## config.mk

```make
export PLATFORM = asap7
export DESIGN_NAME = reg_share_arbiter_flat
export DESIGN_NICKNAME = d
export VERILOG_FILES = /design/src/rtl/reg_share_arbiter_if.sv /design/src/rtl/reg_share_arbiter.sv /design/src/flat_wrapper.sv
export SDC_FILE = /design/constraint.sdc
export NUM_CORES = 1
export LEC_CHECK = 0
export ABC_AREA = 1
export CORE_ASPECT_RATIO = 0.7
export CORE_MARGIN = 2.5
export CORE_UTILIZATION = 43
export CORNER = TC
export DETAILED_ROUTE_END_ITERATION = 6
export DONT_BUFFER_PORTS = 1
export SETUP_SLACK_MARGIN = 15.0
export SLEW_MARGIN = 20
export SYNTH_ARGS = -nofsm -noshare
export SYNTH_HDL_FRONTEND = slang
export SYNTH_SLANG_ARGS = --single-unit
```

## constraint.sdc

```tcl
# times in ps, capacitances in fF
create_clock -name clk -period 280 [get_ports clk]
set_input_delay 28 -clock clk [delete_from_list [all_inputs] [get_ports clk]]
set_output_delay 28 -clock clk [all_outputs]
set_load 1 [all_outputs]
```

## src/rtl/reg_share_arbiter_if.sv

```systemverilog
// Bundle of request/data and shared-register result signals between the
// requesters and reg_share_arbiter. The optional grant counter is present only
// when REG_ARB_STATS_EN is defined.
interface reg_share_arbiter_if #(
    parameter int NUM_REQ = 4,
    parameter int WIDTH   = 4
);
    localparam int IDX_W = $clog2(NUM_REQ);

    logic [NUM_REQ-1:0]       req;
    logic [NUM_REQ*WIDTH-1:0] wdata;
    logic [NUM_REQ-1:0]       gnt;
    logic [WIDTH-1:0]         q;
    logic                     q_valid;
    logic [IDX_W-1:0]         owner;
    logic                     busy;
`ifdef REG_ARB_STATS_EN
    logic [15:0]              grant_cnt;

    // Requester side: drives requests/data, observes the shared register.
    modport master (
        output req, wdata,
        input  gnt, q, q_valid, owner, busy, grant_cnt
    );

    // Arbiter side.
    modport slave (
        input  req, wdata,
        output gnt, q, q_valid, owner, busy, grant_cnt
    );
`else
    // Requester side: drives requests/data, observes the shared register.
    modport master (
        output req, wdata,
        input  gnt, q, q_valid, owner, busy
    );

    // Arbiter side.
    modport slave (
        input  req, wdata,
        output gnt, q, q_valid, owner, busy
    );
`endif
endinterface

```

## src/rtl/reg_share_arbiter.sv

```systemverilog
// reg_share_arbiter: round-robin write arbiter in front of one shared WIDTH-bit
// register. A winning requester's data is loaded on the IDLE->GRANT edge, then
// q is held for HOLD_CYCLES cycles before the next arbitration.
// Optional feature macro: REG_ARB_STATS_EN adds a saturating 16-bit grant
// counter (bus.grant_cnt).
module reg_share_arbiter #(
    parameter int NUM_REQ     = 4,
    parameter int WIDTH       = 4,
    parameter int HOLD_CYCLES = 2
) (
    input  logic                 clk,
    input  logic                 rst,
    reg_share_arbiter_if.slave   bus
);
    localparam int IDX_W = $clog2(NUM_REQ);
    // Value loaded into the hold counter on leaving GRANT; unused when HOLD_CYCLES==0.
    localparam logic [7:0] HOLD_LOAD = (HOLD_CYCLES > 0) ? 8'(HOLD_CYCLES - 1) : 8'd0;

    typedef enum logic [1:0] {
        IDLE  = 2'd0,
        GRANT = 2'd1,
        HOLD  = 2'd2
    } state_t;

    state_t           state;
    logic [IDX_W-1:0] rr_ptr;
    logic [7:0]       hold_cnt;
    logic [WIDTH-1:0] q_r;
    logic [NUM_REQ-1:0] gnt_r;
    logic [IDX_W-1:0] owner_r;
    logic             q_valid_r;
    logic             busy_r;

    logic             win_found;
    logic [IDX_W-1:0] win_idx;
    logic [WIDTH-1:0] win_data;
    int               idx;

    function automatic logic [NUM_REQ-1:0] onehot(input logic [IDX_W-1:0] i);
        onehot = NUM_REQ'(1) << i;
    endfunction

    function automatic logic [IDX_W-1:0] ptr_after(input logic [IDX_W-1:0] i);
        ptr_after = (i == IDX_W'(NUM_REQ - 1)) ? '0 : i + IDX_W'(1);
    endfunction

`ifdef REG_ARB_STATS_EN
    logic [15:0] grant_cnt_r;

    function automatic logic [15:0] sat_inc16(input logic [15:0] v);
        sat_inc16 = (v == 16'hFFFF) ? v : v + 16'd1;
    endfunction

    assign bus.grant_cnt = grant_cnt_r;
`endif

    // Search for the first requester at or above rr_ptr, wrapping to 0.
    always_comb begin
        win_found = 1'b0;
        win_idx   = '0;
        win_data  = '0;
        idx       = 0;
        for (int k = 0; k < NUM_REQ; k++) begin
            idx = int'(rr_ptr) + k;
            if (idx >= NUM_REQ) idx = idx - NUM_REQ;
            if (!win_found && bus.req[idx]) begin
                win_found = 1'b1;
                win_idx   = IDX_W'(idx);
                win_data  = bus.wdata[idx*WIDTH +: WIDTH];
            end
        end
    end

    // Arbitration FSM with registered outputs and the shared register itself.
    always_ff @(posedge clk) begin
        if (rst) begin
            state     <= IDLE;
            rr_ptr    <= '0;
            hold_cnt  <= '0;
            q_r       <= '0;
            gnt_r     <= '0;
            owner_r   <= '0;
            q_valid_r <= 1'b0;
            busy_r    <= 1'b0;
`ifdef REG_ARB_STATS_EN
            grant_cnt_r <= '0;
`endif
        end else begin
            case (state)
                IDLE: begin
                    if (win_found) begin
                        q_r       <= win_data;
                        owner_r   <= win_idx;
                        q_valid_r <= 1'b1;
                        gnt_r     <= onehot(win_idx);
                        rr_ptr    <= ptr_after(win_idx);
                        busy_r    <= 1'b1;
                        state     <= GRANT;
`ifdef REG_ARB_STATS_EN
                        grant_cnt_r <= sat_inc16(grant_cnt_r);
`endif
                    end
                end
                GRANT: begin
                    gnt_r    <= '0;
                    hold_cnt <= HOLD_LOAD;
                    if (HOLD_CYCLES > 0) begin
                        state <= HOLD;
                    end else begin
                        state  <= IDLE;
                        busy_r <= 1'b0;
                    end
                end
                HOLD: begin
                    if (hold_cnt == 8'd0) begin
                        state  <= IDLE;
                        busy_r <= 1'b0;
                    end else begin
                        hold_cnt <= hold_cnt - 8'd1;
                    end
                end
                default: begin
                    state  <= IDLE;
                    gnt_r  <= '0;
                    busy_r <= 1'b0;
                end
            endcase
        end
    end

    assign bus.q       = q_r;
    assign bus.gnt     = gnt_r;
    assign bus.owner   = owner_r;
    assign bus.q_valid = q_valid_r;
    assign bus.busy    = busy_r;
endmodule

```

## src/flat_wrapper.sv

```systemverilog
// flat-port wrapper written by rule: the top's interface ports become plain ports
module reg_share_arbiter_flat 
#(
    parameter int NUM_REQ     = 4,
    parameter int WIDTH       = 4,
    parameter int HOLD_CYCLES = 2
)
  (clk, rst, bus_req, bus_wdata, bus_gnt, bus_q, bus_q_valid, bus_owner, bus_busy);
  reg_share_arbiter_if #(.NUM_REQ(NUM_REQ), .WIDTH(WIDTH)) bus_i ();
  input  logic clk;
  input  logic rst;
  input wire logic [$bits(bus_i.req)-1:0] bus_req;
  input wire logic [$bits(bus_i.wdata)-1:0] bus_wdata;
  output wire logic [$bits(bus_i.gnt)-1:0] bus_gnt;
  output wire logic [$bits(bus_i.q)-1:0] bus_q;
  output wire logic [$bits(bus_i.q_valid)-1:0] bus_q_valid;
  output wire logic [$bits(bus_i.owner)-1:0] bus_owner;
  output wire logic [$bits(bus_i.busy)-1:0] bus_busy;
  assign bus_i.req = bus_req;
  assign bus_i.wdata = bus_wdata;
  assign bus_gnt = bus_i.gnt;
  assign bus_q = bus_i.q;
  assign bus_q_valid = bus_i.q_valid;
  assign bus_owner = bus_i.owner;
  assign bus_busy = bus_i.busy;
  reg_share_arbiter #(.NUM_REQ(NUM_REQ), .WIDTH(WIDTH), .HOLD_CYCLES(HOLD_CYCLES)) u_core (.clk(clk), .rst(rst), .bus(bus_i));
endmodule
```

# == Word level (Yosys, flattened, before mapping) ==
# Index checks and enable logic that the tools add are counted.
# word_totals
output_inout_bits,12
reg_bits,24
wordCells,91
# op_classes
n_shift,5
reduce_logical,14
n_mux,39
order_cmp,8
add_sub_neg,9
bitwise,2
n_eq_ne,6
# op_table
operator,count
$lt 32x4->1 const B,4
$mux 32,4
$shiftx 16x32->4,4
$ge 32x4->1 const B,3
$sub 32x4->32 const B,3
$mux 4,5
$pmux 8 s2,1
$mux 1,14
$mux 2,7
$bmux 1 s2,4
$logic_not 8->1,1
$mux 8,1
$pmux 4 s2,1
$reduce_and 2->1,4
$sub 8x1->8 const B,1
$add 2x2->3 const B,2
$pmux 2 s3,1
$eq 2x2->1 const B,2
$ne 2x1->1 const B,2
$shl 1x2->4 const A,1
$sub 2x3->4 const B,1
$add 2x1->3 const B,1
$ge 2x3->1 const B,1
$logic_and 1x1->1,3
9 further kinds,12

# == Depth between registers and ports, before layout ==
# Gate-level depths: netlist of run 1.
# logic_depth
depth_word,18
ltp_mapped,11
mapped_depth_nobuf,11

# == Least setup slack after synthesis of run 1 ==
# OpenSTA, ideal clock, no wires.
# synth_timing
path_type,flip-flop to flip-flop
from,reg u_core.rr_ptr[0]
to,reg u_core.q_r[0] (netlist: u_core.bus.q[0])
path_slack_ps,-30.8
setup_time_ps,21.5
required_time_ps,258.5
arrival_ps,289.3
path_buffers,3
synth_period_minus_slack_ps,310.8
stages_incl_launch_ff,11
path_cell_list,DFFHQNx1 -> BUFx12f -> XOR2x1 -> BUFx6f -> NOR2x2 -> OAI21x1 -> OAI21x1 -> BUFx4f -> AOI21x1 -> OAI21x1 -> AOI21x1
# synth_between
elab_chain_cells,16
elab_cells_between_ends,46
# synth_lines
item,line,source
start: declaration,reg_share_arbiter.sv:26,logic [IDX_W-1:0] rr_ptr;
start signal: assignment,reg_share_arbiter.sv:96,rr_ptr <= ptr_after(win_idx);
branches (longest 16 deep; another with $sub 32x4->32),n/a,
end signal: assignment,reg_share_arbiter.sv:92,q_r <= win_data;
end: declaration,reg_share_arbiter.sv:28,logic [WIDTH-1:0] q_r;
# Parallel ways; which one is timed is not known. The select of a mux whose other input is x is not followed.
# A chain may end at the register's enable or synchronous reset.

# == Worst setup path after layout of run 1 ==
# layout_timing
from,reg u_core.rr_ptr[0]
to,reg u_core.rr_ptr[0]
# layout_between
elab_chain_cells,17
elab_cells_between_ends,45
# layout_lines
item
branches (longest 17 deep; another with $sub 32x4->32)
# Parallel ways; which one is timed is not known. The select of a mux whose other input is x is not followed.

==> impl_metrics.yaml, run 1 <==
synth:
  synthesis.nets: 302
  synth_cell_types: 27
  ys_seq_area_share_pct: 22.4
  synthArstFlopShare_pct: 0
  synth-seq-cells: 24
  yosys_most_used_dff: "DFFHQNx1"
  syn_area_per_cell_um2: 0.111
  syn_area_um2: 31.2
  synthCells: 280
  yosys_warnings: 1
cts:
  hold_buffers: 6
  clock_latency_ps: 52
  clk_path_buf_depth: 2
  cts_tree: "built"
  cts-root-buf: "BUFx2"
  cts_inserted_buffers: 3
  clkSinkCount: 24
  cts_max_level: 1
  clk_pin_slew_worst_paths_ps: 45
run_status:
  run_status: "finished, violations left"
  violations: "hold timing, setup timing"
die:
  rows: 25
  die_h_um: 12.1
  dieArea_um2: 184
  core_um2: 68.2
  fp.dieW_um: 15.2
  io_pins: 34
  start_util_pct: 45.8
global_route:
  overflow: 0
  grt_max_degree: 22
  grtUsageTotal_pct: 4.24
  grt_pass1_wl_um: 1040
  grt_pass1_vias: 2211
routing:
  ant_nets: 0
  vias_per_cell: 6.06
  drt-total-wl_um: 635
  wl_m2_um: 271
  drt_pass1_iterations: 2
  wl_m4_um: 54
  wl_m3_um: 268
  drtIter0Drc: 32
  vias: 2296
  drc_errors: 0
  wl_per_cell_um: 1.68
run:
  drv_cap: 0
placed_design:
  postPlaceCellArea_um2: 35.3
  pre_cts_ws_ps: -38.7
  port_buffers: 0
  hpwl_um: 530
  gp_congestion: 0.520
sta:
  skew_ps: 5.62
  fmax_ghz: 3.33
  period_share_pct: 107
  setup_ws_ps: -20.6
  relSlewSlack_pct: 76.1
  setup_viol: 14
  tns_ps: -203
  period_minus_slack_ps: 301
  holdWs_ps: -38.3
  finalHoldViolCount: 21
  worstMarginPinSlew_ps: 76.3
  rsz0062_at_grt: "true"
  drv_slew: 0
finish:
  nets: 352
  antenna_cells: 0
  syn2layout_area_growth_pct: 21.0
  seq_area_um2: 7.00
  fill_cells: 398
  multi_input_area_um2: 21.6
  final_area_um2: 37.7
  final_util_pct: 55.4
  drive_above_1_share_pct: 34.7
min_path:
  hold_class: "in -> reg"
critical_path:
  arrival_ps: 342
  crit_type: "reg -> reg"
  critical_path_required_ps: 321
  crit_path_end_kind: "register"
  crit_fanout: 4
  startpoint_type: "register"
power:
  leakagePower_nw: 32.6
  ir_drop_v: 0.00646
  powerDensity_nw_per_um2: 25900
[layer usage]
metal | global-route usage [%] | vias to the layer above | share of wire (%)
M7 | 0 | - | 0
M6 | 0 | 0 | 0
M5 | 1.56 | 0 | 6.3
M4 | 2.01 | 27 | 8.5
M3 | 7.21 | 77 | 42
M2 | 10.0 | 1197 | 43
M1 | - | 995 | -
[state kept, by name (all words and copies together), names as in the netlist]
name / count
u_core.bus.busy: 1
u_core.bus.q: 4
u_core.rr_ptr: 2
u_core.bus.gnt: 4
u_core.bus.owner: 2
u_core.bus.q_valid: 1
u_core.state: 2
u_core.hold_cnt: 8
[power breakdown]
part | internal [mW] | switching [mW] | leakage (nW)
logic | 0.338 | 0.418 | 26.9
clock network | 0.0127 | 0.0329 | 0.281
registers | 0.160 | 0.0177 | 5.37
[worst paths after layout]
path | from | end | slack (ps) | depth (start not counted)
min reg2reg | u_core.hold_cnt[7]$_SDFFE_PP0P_ | u_core.hold_cnt[6]$_SDFFE_PP0P_ | 65 | 2
max | u_core.rr_ptr[0]$_SDFFE_PP0P_ | u_core.rr_ptr[0]$_SDFFE_PP0P_ | -21 | 11
max reg2reg | u_core.rr_ptr[0]$_SDFFE_PP0P_ | u_core.rr_ptr[0]$_SDFFE_PP0P_ | -21 | 11
min | rst | u_core.bus.q[0]$_SDFFE_PP0P_ | -38 | 1
[placed cells by master, fill, tap and decap left out]
master    count
AND2x2       18
AND2x4        2
AND3x1        2
AO21x1       19
AOI211x1      2
AOI21x1      31
BUFx2         9
BUFx3        40
BUFx6f       10
DFFHQNx1     24
INVx1        33
INVx2         6
INVx3         2
INVx5         1
NAND2x1      26
NAND2x2       7
NAND3x1       4
NOR2x1       33
NOR2x2        4
NOR3x1        1
OA21x2       10
OAI21x1      33
OAI22x1       4
OR2x2         4
OR3x1         1
XNOR2x1       1
XOR2x1        1
XOR2x2        1
[worst max-delay path, cell delays in order (launching register included)]
cell	delay, ps
DFFHQNx1	69
BUFx6f	25
INVx5	9
BUFx6f	18
NAND2x2	11
NAND2x1	11
NOR2x1	20
OAI21x1	24
OAI21x1	34
BUFx6f	29
NOR2x1	19
AOI211x1	19
[cell usage after synthesis, types with 2 or more instances]
cell	instances	area share, %
NOR2x1	34	9.5
DFFHQNx1	24	22
INVx1	37	5.2
BUFx2	5	1.2
AOI211x1	2	1.1
NAND3x1	4	2.1
OR2x2	4	1.1
BUFx6f	3	1.4
OA21x2	10	3.3
OAI22x1	4	1.9
NAND2x1	33	9.3
OAI21x1	33	12
AOI21x1	31	12
AND2x2	20	5.6
AO21x1	19	5.3
AND3x1	2	0.56
NOR2x2	3	1.4
INVx2	3	0.56
[final cells by class]
type	count	share of cell area, %
Multi-Input combinational cell	204	57.3
Inverter	41	5.21
Clock inverter	1	0.193
Timing Repair Buffer	56	14.3
Clock buffer	3	0.579
Sequential cell	24	18.5
Tap cell	50	3.86
[cell families (layout without fill, tap and decap cells)]
logic type	after synthesis	after routing	synth area share [%]
buf+inv	52	101	10.1
compound gates	99	99	35.5
flops	24	24	22.4
simple gates	102	102	30.3
xor+xnor	3	3	1.64
[metrics by stage]
stage / total power, mW / instances
6_report: 0.979 / 379
5_1_grt: 1.03 / 379
3_3_place_gp: 0.877 / 357
2_1_floorplan: 0.751 / 280
4_1_cts: 0.966 / 375
3_5_place_dp: 0.878 / 357
[timing repair]
action | in CTS | in global routing
endpoints found under the setup margin | 20 | 21
resized for setup | 12 | 2
hold endpoints to repair | 23 | 21
setup buffers | 8 | 4
pin swaps | 22 | 15
(Power assumes the default switching activity.)
==> inputs of run 2 (changes only) <==
--- a/config.mk
+++ b/config.mk
@@ -6,12 +6,13 @@
 export NUM_CORES = 1
 export LEC_CHECK = 0
 export ABC_AREA = 1
+export ABC_CLOCK_PERIOD_IN_PS = 350
+export BUFFER_PORTS_ARGS = -buffer_cell BUFx2_ASAP7_75t_R
 export CORE_ASPECT_RATIO = 0.7
 export CORE_MARGIN = 2.5
 export CORE_UTILIZATION = 43
 export CORNER = TC
 export DETAILED_ROUTE_END_ITERATION = 6
-export DONT_BUFFER_PORTS = 1
 export SETUP_SLACK_MARGIN = 15.0
 export SLEW_MARGIN = 20
 export SYNTH_ARGS = -nofsm -noshare
==> constraint.sdc (replaced) <==
# times in ps, capacitances in fF
create_clock -name clk -period 350 [get_ports clk]
set_input_delay 35 -clock clk [delete_from_list [all_inputs] [get_ports clk]]
set_output_delay 35 -clock clk [all_outputs]
set_load 1 [all_outputs]
==> run 2 against run 1 <==
  * The run now ends clean
  * Register-to-register slack improved by 44 ps
  * Worst hold slack improved by 70 ps
  * Sequential power down 20%
  * Highest routed layer unchanged
  * Largest power group unchanged
  * Utilization fell by 3.0 points
  * Largest cell class unchanged
  * Via count increased by 1.5%
  * Flip-flop and latch count stayed put
==> impl_metrics.yaml, run 2 (synthesis results as in run 1) <==
cts:
  cts_max_level: 1
  cts_tree: "built"
  clock_latency_ps: 49
  cts-root-buf: "BUFx2"
  clk_pin_slew_worst_paths_ps: 38
  clkSinkCount: 24
  hold_buffers: 0
  cts_inserted_buffers: 3
  clk_path_buf_depth: 2
finish:
  final_cell_mix: "INVx1, BUFx2, NOR2x1, NAND2x1, OAI21x1"
  drive_above_1_share_pct: 29.7
  nets: 347
  antenna_cells: 0
  largest_register_ffs: 8
  syn2layout_area_growth_pct: 14.5
  mostFrequentLayoutCell: "INVx1"
  regMostFlops: "u_core.hold_cnt"
  stdcell_count: 373
placed_design:
  port_buffers: 33
  gp_congestion: 0.541
  pre_cts_ws_ps: 18.1
  hpwl_um: 520
  dpl.cell_count: 361
routing:
  drt_pass1_iterations: 4
  drc_errors: 0
  ant_nets: 0
  drt-total-wl_um: 608
  wl_per_cell_um: 1.63
  vias_per_cell: 6.25
  vias: 2331
  drtIter0Drc: 44
global_route:
  grt_util_m2_pct: 10.5
  overflow: 0
  use_m4_pct: 1.64
  grt_max_degree: 22
  busiest_layer: "M2"
  grt_use_m3_pct: 6.42
  grt_pass1_vias: 2117
  grtUsageTotal_pct: 4.07
  grt_pass1_wl_um: 1000
die:
  dieArea_um2: 184
  io_pins: 34
  core_um2: 68.2
  rows: 25
  start_util_pct: 45.8
  fp.dieW_um: 15.2
  die_h_um: 12.1
critical_path:
  startpoint_type: "register"
  arrival_ps: 364
  r2r_start: "u_core.rr_ptr[0]$_SDFFE_PP0P_"
  critical_path_required_ps: 388
  crit_fanout: 5
  crit_type: "reg -> reg"
  r2r_slack_ps: 24
  critPathLaunch: "u_core.rr_ptr[0]$_SDFFE_PP0P_"
  crit_path_end_kind: "register"
sta:
  period_share_pct: 93.2
  setup_ws_ps: 23.8
  skew_ps: 3.93
  rsz0062_at_grt: "true"
  drv_slew: 0
  tns_ps: 0
  finalHoldViolCount: 0
  holdWs_ps: 31.5
  period_minus_slack_ps: 326
  fmax_ghz: 3.07
  relSlewSlack_pct: 63.1
  setup_viol: 0
  worstMarginPinSlew_ps: 118
min_path:
  hold_class: "in -> reg"
  hp-start: "rst"
power:
  p_clk_share_pct: 4.6
  switchingPower_mw: 0.350
  power_frac_seq_pct: 20.5
  combPwrFrac_pct: 74.8
  leakagePower_nw: 28.7
  ir_drop_v: 0.00658
  powerDensity_nw_per_um2: 19500
  p_int_mw: 0.345
  swShare_pct: 50.4
run_status:
  run_status: "finished, final reports clean"
run:
  drv_cap: 0
[run 2: cell types whose count changed in the layout (fill, tap and decap cells not counted), moves of 2 or more]
cell | previous run | this run
BUFx2 | 9 | 36
BUFx3 | 40 | 15
BUFx6f | 10 | 2
NAND2x1 | 26 | 33
NAND2x2 | 7 | 0
INVx1 | 33 | 37
INVx2 | 6 | 3
AND2x2 | 18 | 20
AND2x4 | 2 | 0
[run 2: per-stage QoR]
step / power (mW) / utilization [%] / area, um^2
after floorplan: 0.594 / - / 31.2
after global placement: 0.652 / 50.7 / 34.6
after detailed placement: 0.651 / 50.7 / 34.6
after CTS: 0.681 / 51.0 / 34.8
after global routing: 0.731 / 52.4 / 35.7
final: 0.696 / 52.4 / 35.7
[run 2: area by class of cell]
type                       instances  area [um^2]
fill                             378         32.4
timing repair buffer              51         4.13
tap                               50         1.46
multi-input combinational        204         21.1
clock buffer                       3        0.219
inverter                          41         1.87
sequential                        24         7.00
[run 2: per-layer routing]
metal | routed length, um | part of all wire [%] | vias to the layer above
M7 | 0 | 0 | -
M6 | 0 | 0 | 0
M3 | 243 | 40 | 91
M5 | 29 | 4.8 | 0
M2 | 280 | 46 | 1233
M1 | - | - | 984
M4 | 54 | 8.9 | 23
[run 2: worst max-delay path, cell delays in order (launching register included)]
cell      delay (ps)
DFFHQNx1          76
BUFx3             31
XOR2x1            39
OAI21x1           26
NAND2x1           26
INVx2             17
OAI21x1           17
OAI21x1           27
NOR2x1            27
NAND2x1           13
AOI21x1           13
[run 2: power groups by stage]
| stage | clock [mW] | sequential [mW] | combinational (mW) |
|---|---|---|---|
| floorplan | 0 | 0.147 | 0.447 |
| global placement | 0 | 0.148 | 0.504 |
| detailed placement | 0 | 0.148 | 0.503 |
| CTS | 0.0330 | 0.143 | 0.504 |
| global route | 0.0354 | 0.144 | 0.551 |
| finish | 0.0322 | 0.143 | 0.521 |
[run 2: worst paths after layout]
| check | cells after the start | to |
|---|---|---|
| min | 2 | u_core.hold_cnt[1]$_SDFFE_PP0P_ |
| max reg2reg | 10 | u_core.bus.gnt[1]$_SDFFE_PP0P_ |
| max | 10 | u_core.bus.gnt[1]$_SDFFE_PP0P_ |
| min reg2reg | 3 | u_core.bus.gnt[2]$_SDFFE_PP0P_ |
[run 2: repair_timing]
item / CTS / global route
setup buffers: 0 / 9
resized for setup: 0 / 2
setup endpoints to repair: 0 / 7
==> inputs of run 3 (changes only) <==
--- a/config.mk
+++ b/config.mk
@@ -10,7 +10,7 @@
 export BUFFER_PORTS_ARGS = -buffer_cell BUFx2_ASAP7_75t_R
 export CORE_ASPECT_RATIO = 0.7
 export CORE_MARGIN = 2.5
-export CORE_UTILIZATION = 43
+export CORE_UTILIZATION = 25
 export CORNER = TC
 export DETAILED_ROUTE_END_ITERATION = 6
 export SETUP_SLACK_MARGIN = 15.0
==> run 3 against run 2 <==
  * Worst setup slack better by 5.8 ps
  * Utilization is 21 points lower
  * Non-clock buffer count grew 2
  * Worst hold slack worse by 5.0 ps
  * Clock-buffer cell count increased by 1
  * Clock power is 41% higher
  * Maximum frequency grew 1.8%
  * Register-to-register slack improved by 6 ps
  * Cell count up 5.1%
  * First-iteration DRC count decreased by 50%
  * Clock skew is 0.87 ps lower
  * Wire length grew 9.0%
  * Critical path type unchanged
  * Highest routed layer unchanged
==> impl_metrics.yaml, run 3 (synthesis results as in run 1) <==
sta:
  tns_ps: 0
  skew_ps: 3.06
  finalHoldViolCount: 0
  fmax_ghz: 3.12
  worstMarginPinSlew_ps: 123
  holdWs_ps: 26.5
  period_share_pct: 91.5
  drv_slew: 0
  period_minus_slack_ps: 320
  setup_viol: 0
  setup_ws_ps: 29.6
  relSlewSlack_pct: 61.5
  rsz0062_at_grt: "false"
routing:
  drt-total-wl_um: 663
  wl_per_cell_um: 1.69
  drc_errors: 0
  vias: 2266
  ant_nets: 0
  drtIter0Drc: 22
  drt_pass1_iterations: 4
  vias_per_cell: 5.78
die:
  core_um2: 118
  die_h_um: 14.3
  rows: 33
  io_pins: 34
  fp.dieW_um: 18.3
  start_util_pct: 26.3
  dieArea_um2: 263
cts:
  clk_pin_slew_worst_paths_ps: 26
  clock_latency_ps: 54
  cts_inserted_buffers: 3
  hold_buffers: 0
  cts-root-buf: "BUFx4"
  clkSinkCount: 24
  clk_path_buf_depth: 2
  cts_max_level: 1
  cts_tree: "built"
finish:
  mostFrequentLayoutCell: "INVx1"
  final_area_um2: 36.7
  nets: 349
  antenna_cells: 0
  syn2layout_area_growth_pct: 17.6
  final_util_pct: 31.0
  drive_above_1_share_pct: 30.7
  largest_register_ffs: 8
  regMostFlops: "u_core.hold_cnt"
  final_cell_mix: "INVx1, NOR2x1, NAND2x1, OAI21x1, BUFx2"
  stdcell_count: 392
critical_path:
  cp.depth: 11
  crit_fanout: 11
  path_cells: "BUFx6f -> NOR2x1 -> NOR2x1 -> BUFx3 -> NOR2x1 -> OAI21x1 -> OAI21x1 -> BUFx6f -> AOI21x1 -> OAI21x1 -> AOI21x1"
  reg2reg_depth: 11
  slowest_delay_ps: 67
  crit_path_end_kind: "register"
  worst-path-buf-inv: 3
  arrival_ps: 360
  critical_path_required_ps: 390
  cpMaxStageDelayCell: "DFFHQNx1"
  crit_type: "reg -> reg"
  worst_path_dominant_cell_family: "compound AO/OA/AOI/OAI gates"
  startpoint_type: "register"
power:
  powerDensity_nw_per_um2: 19700
  fin_total_pwr_mw: 0.722
  ir_drop_v: 0.00351
  leakagePower_nw: 29.3
placed_design:
  port_buffers: 33
  gp_congestion: 0.544
  pre_cts_ws_ps: 11.7
  postPlaceCellArea_um2: 35.2
  hpwl_um: 564
  dpl.cell_count: 377
min_path:
  min_path_cells: 2
  hold_class: "in -> reg"
global_route:
  grtUsageTotal_pct: 3.04
  overflow: 0
  grt_pass1_vias: 2224
  grt_max_degree: 22
  grt_pass1_wl_um: 1070
run_status:
  run_status: "finished, final reports clean"
run:
  drv_cap: 0
==> run 3: worst paths after layout <==
check                                  from                               to  slack, ps
min                                     rst  u_core.hold_cnt[1]$_SDFFE_PP0P_         27
min reg2reg  u_core.bus.gnt[1]$_SDFFE_PP0P_   u_core.bus.gnt[1]$_SDFFE_PP0P_         65
max reg2reg   u_core.rr_ptr[0]$_SDFFE_PP0P_     u_core.bus.q[3]$_SDFFE_PP0P_         30
max           u_core.rr_ptr[0]$_SDFFE_PP0P_     u_core.bus.q[3]$_SDFFE_PP0P_         30
==> run 3: final cells by class <==
cell class	count	area, um^2
repair buffers	53	4.39
inverters	41	1.87
well taps	66	1.92
flip-flops and latches	24	7.01
fillers	574	81.7
multi-input cells	204	21.1
clock buffers	4	0.423
==> run 3: power by group <==
group,total [mW],switching (mW),internal [mW],leakage [nW]
logic,0.531,0.314,0.217,23.4
registers,0.146,0.0165,0.129,5.42
clock network,0.0453,0.0245,0.0208,0.495
==> run 3: what timing repair did <==
item,in CTS,in global routing
setup buffers,3,8
setup endpoints to repair,3,5
pin swaps,0,3
resized for setup,0,1
==> run 3: metal layers <==
| layer | vias up | global-route usage, % | routed length (um) |
|---|---|---|---|
| M1 | 989 | - | - |
| M2 | 1172 | 7.30 | 300 |
| M3 | 79 | 5.22 | 278 |
| M4 | 26 | 1.26 | 51 |
| M5 | 0 | 1.09 | 32 |
| M6 | 0 | 0 | 0 |
| M7 | - | 0 | 0 |
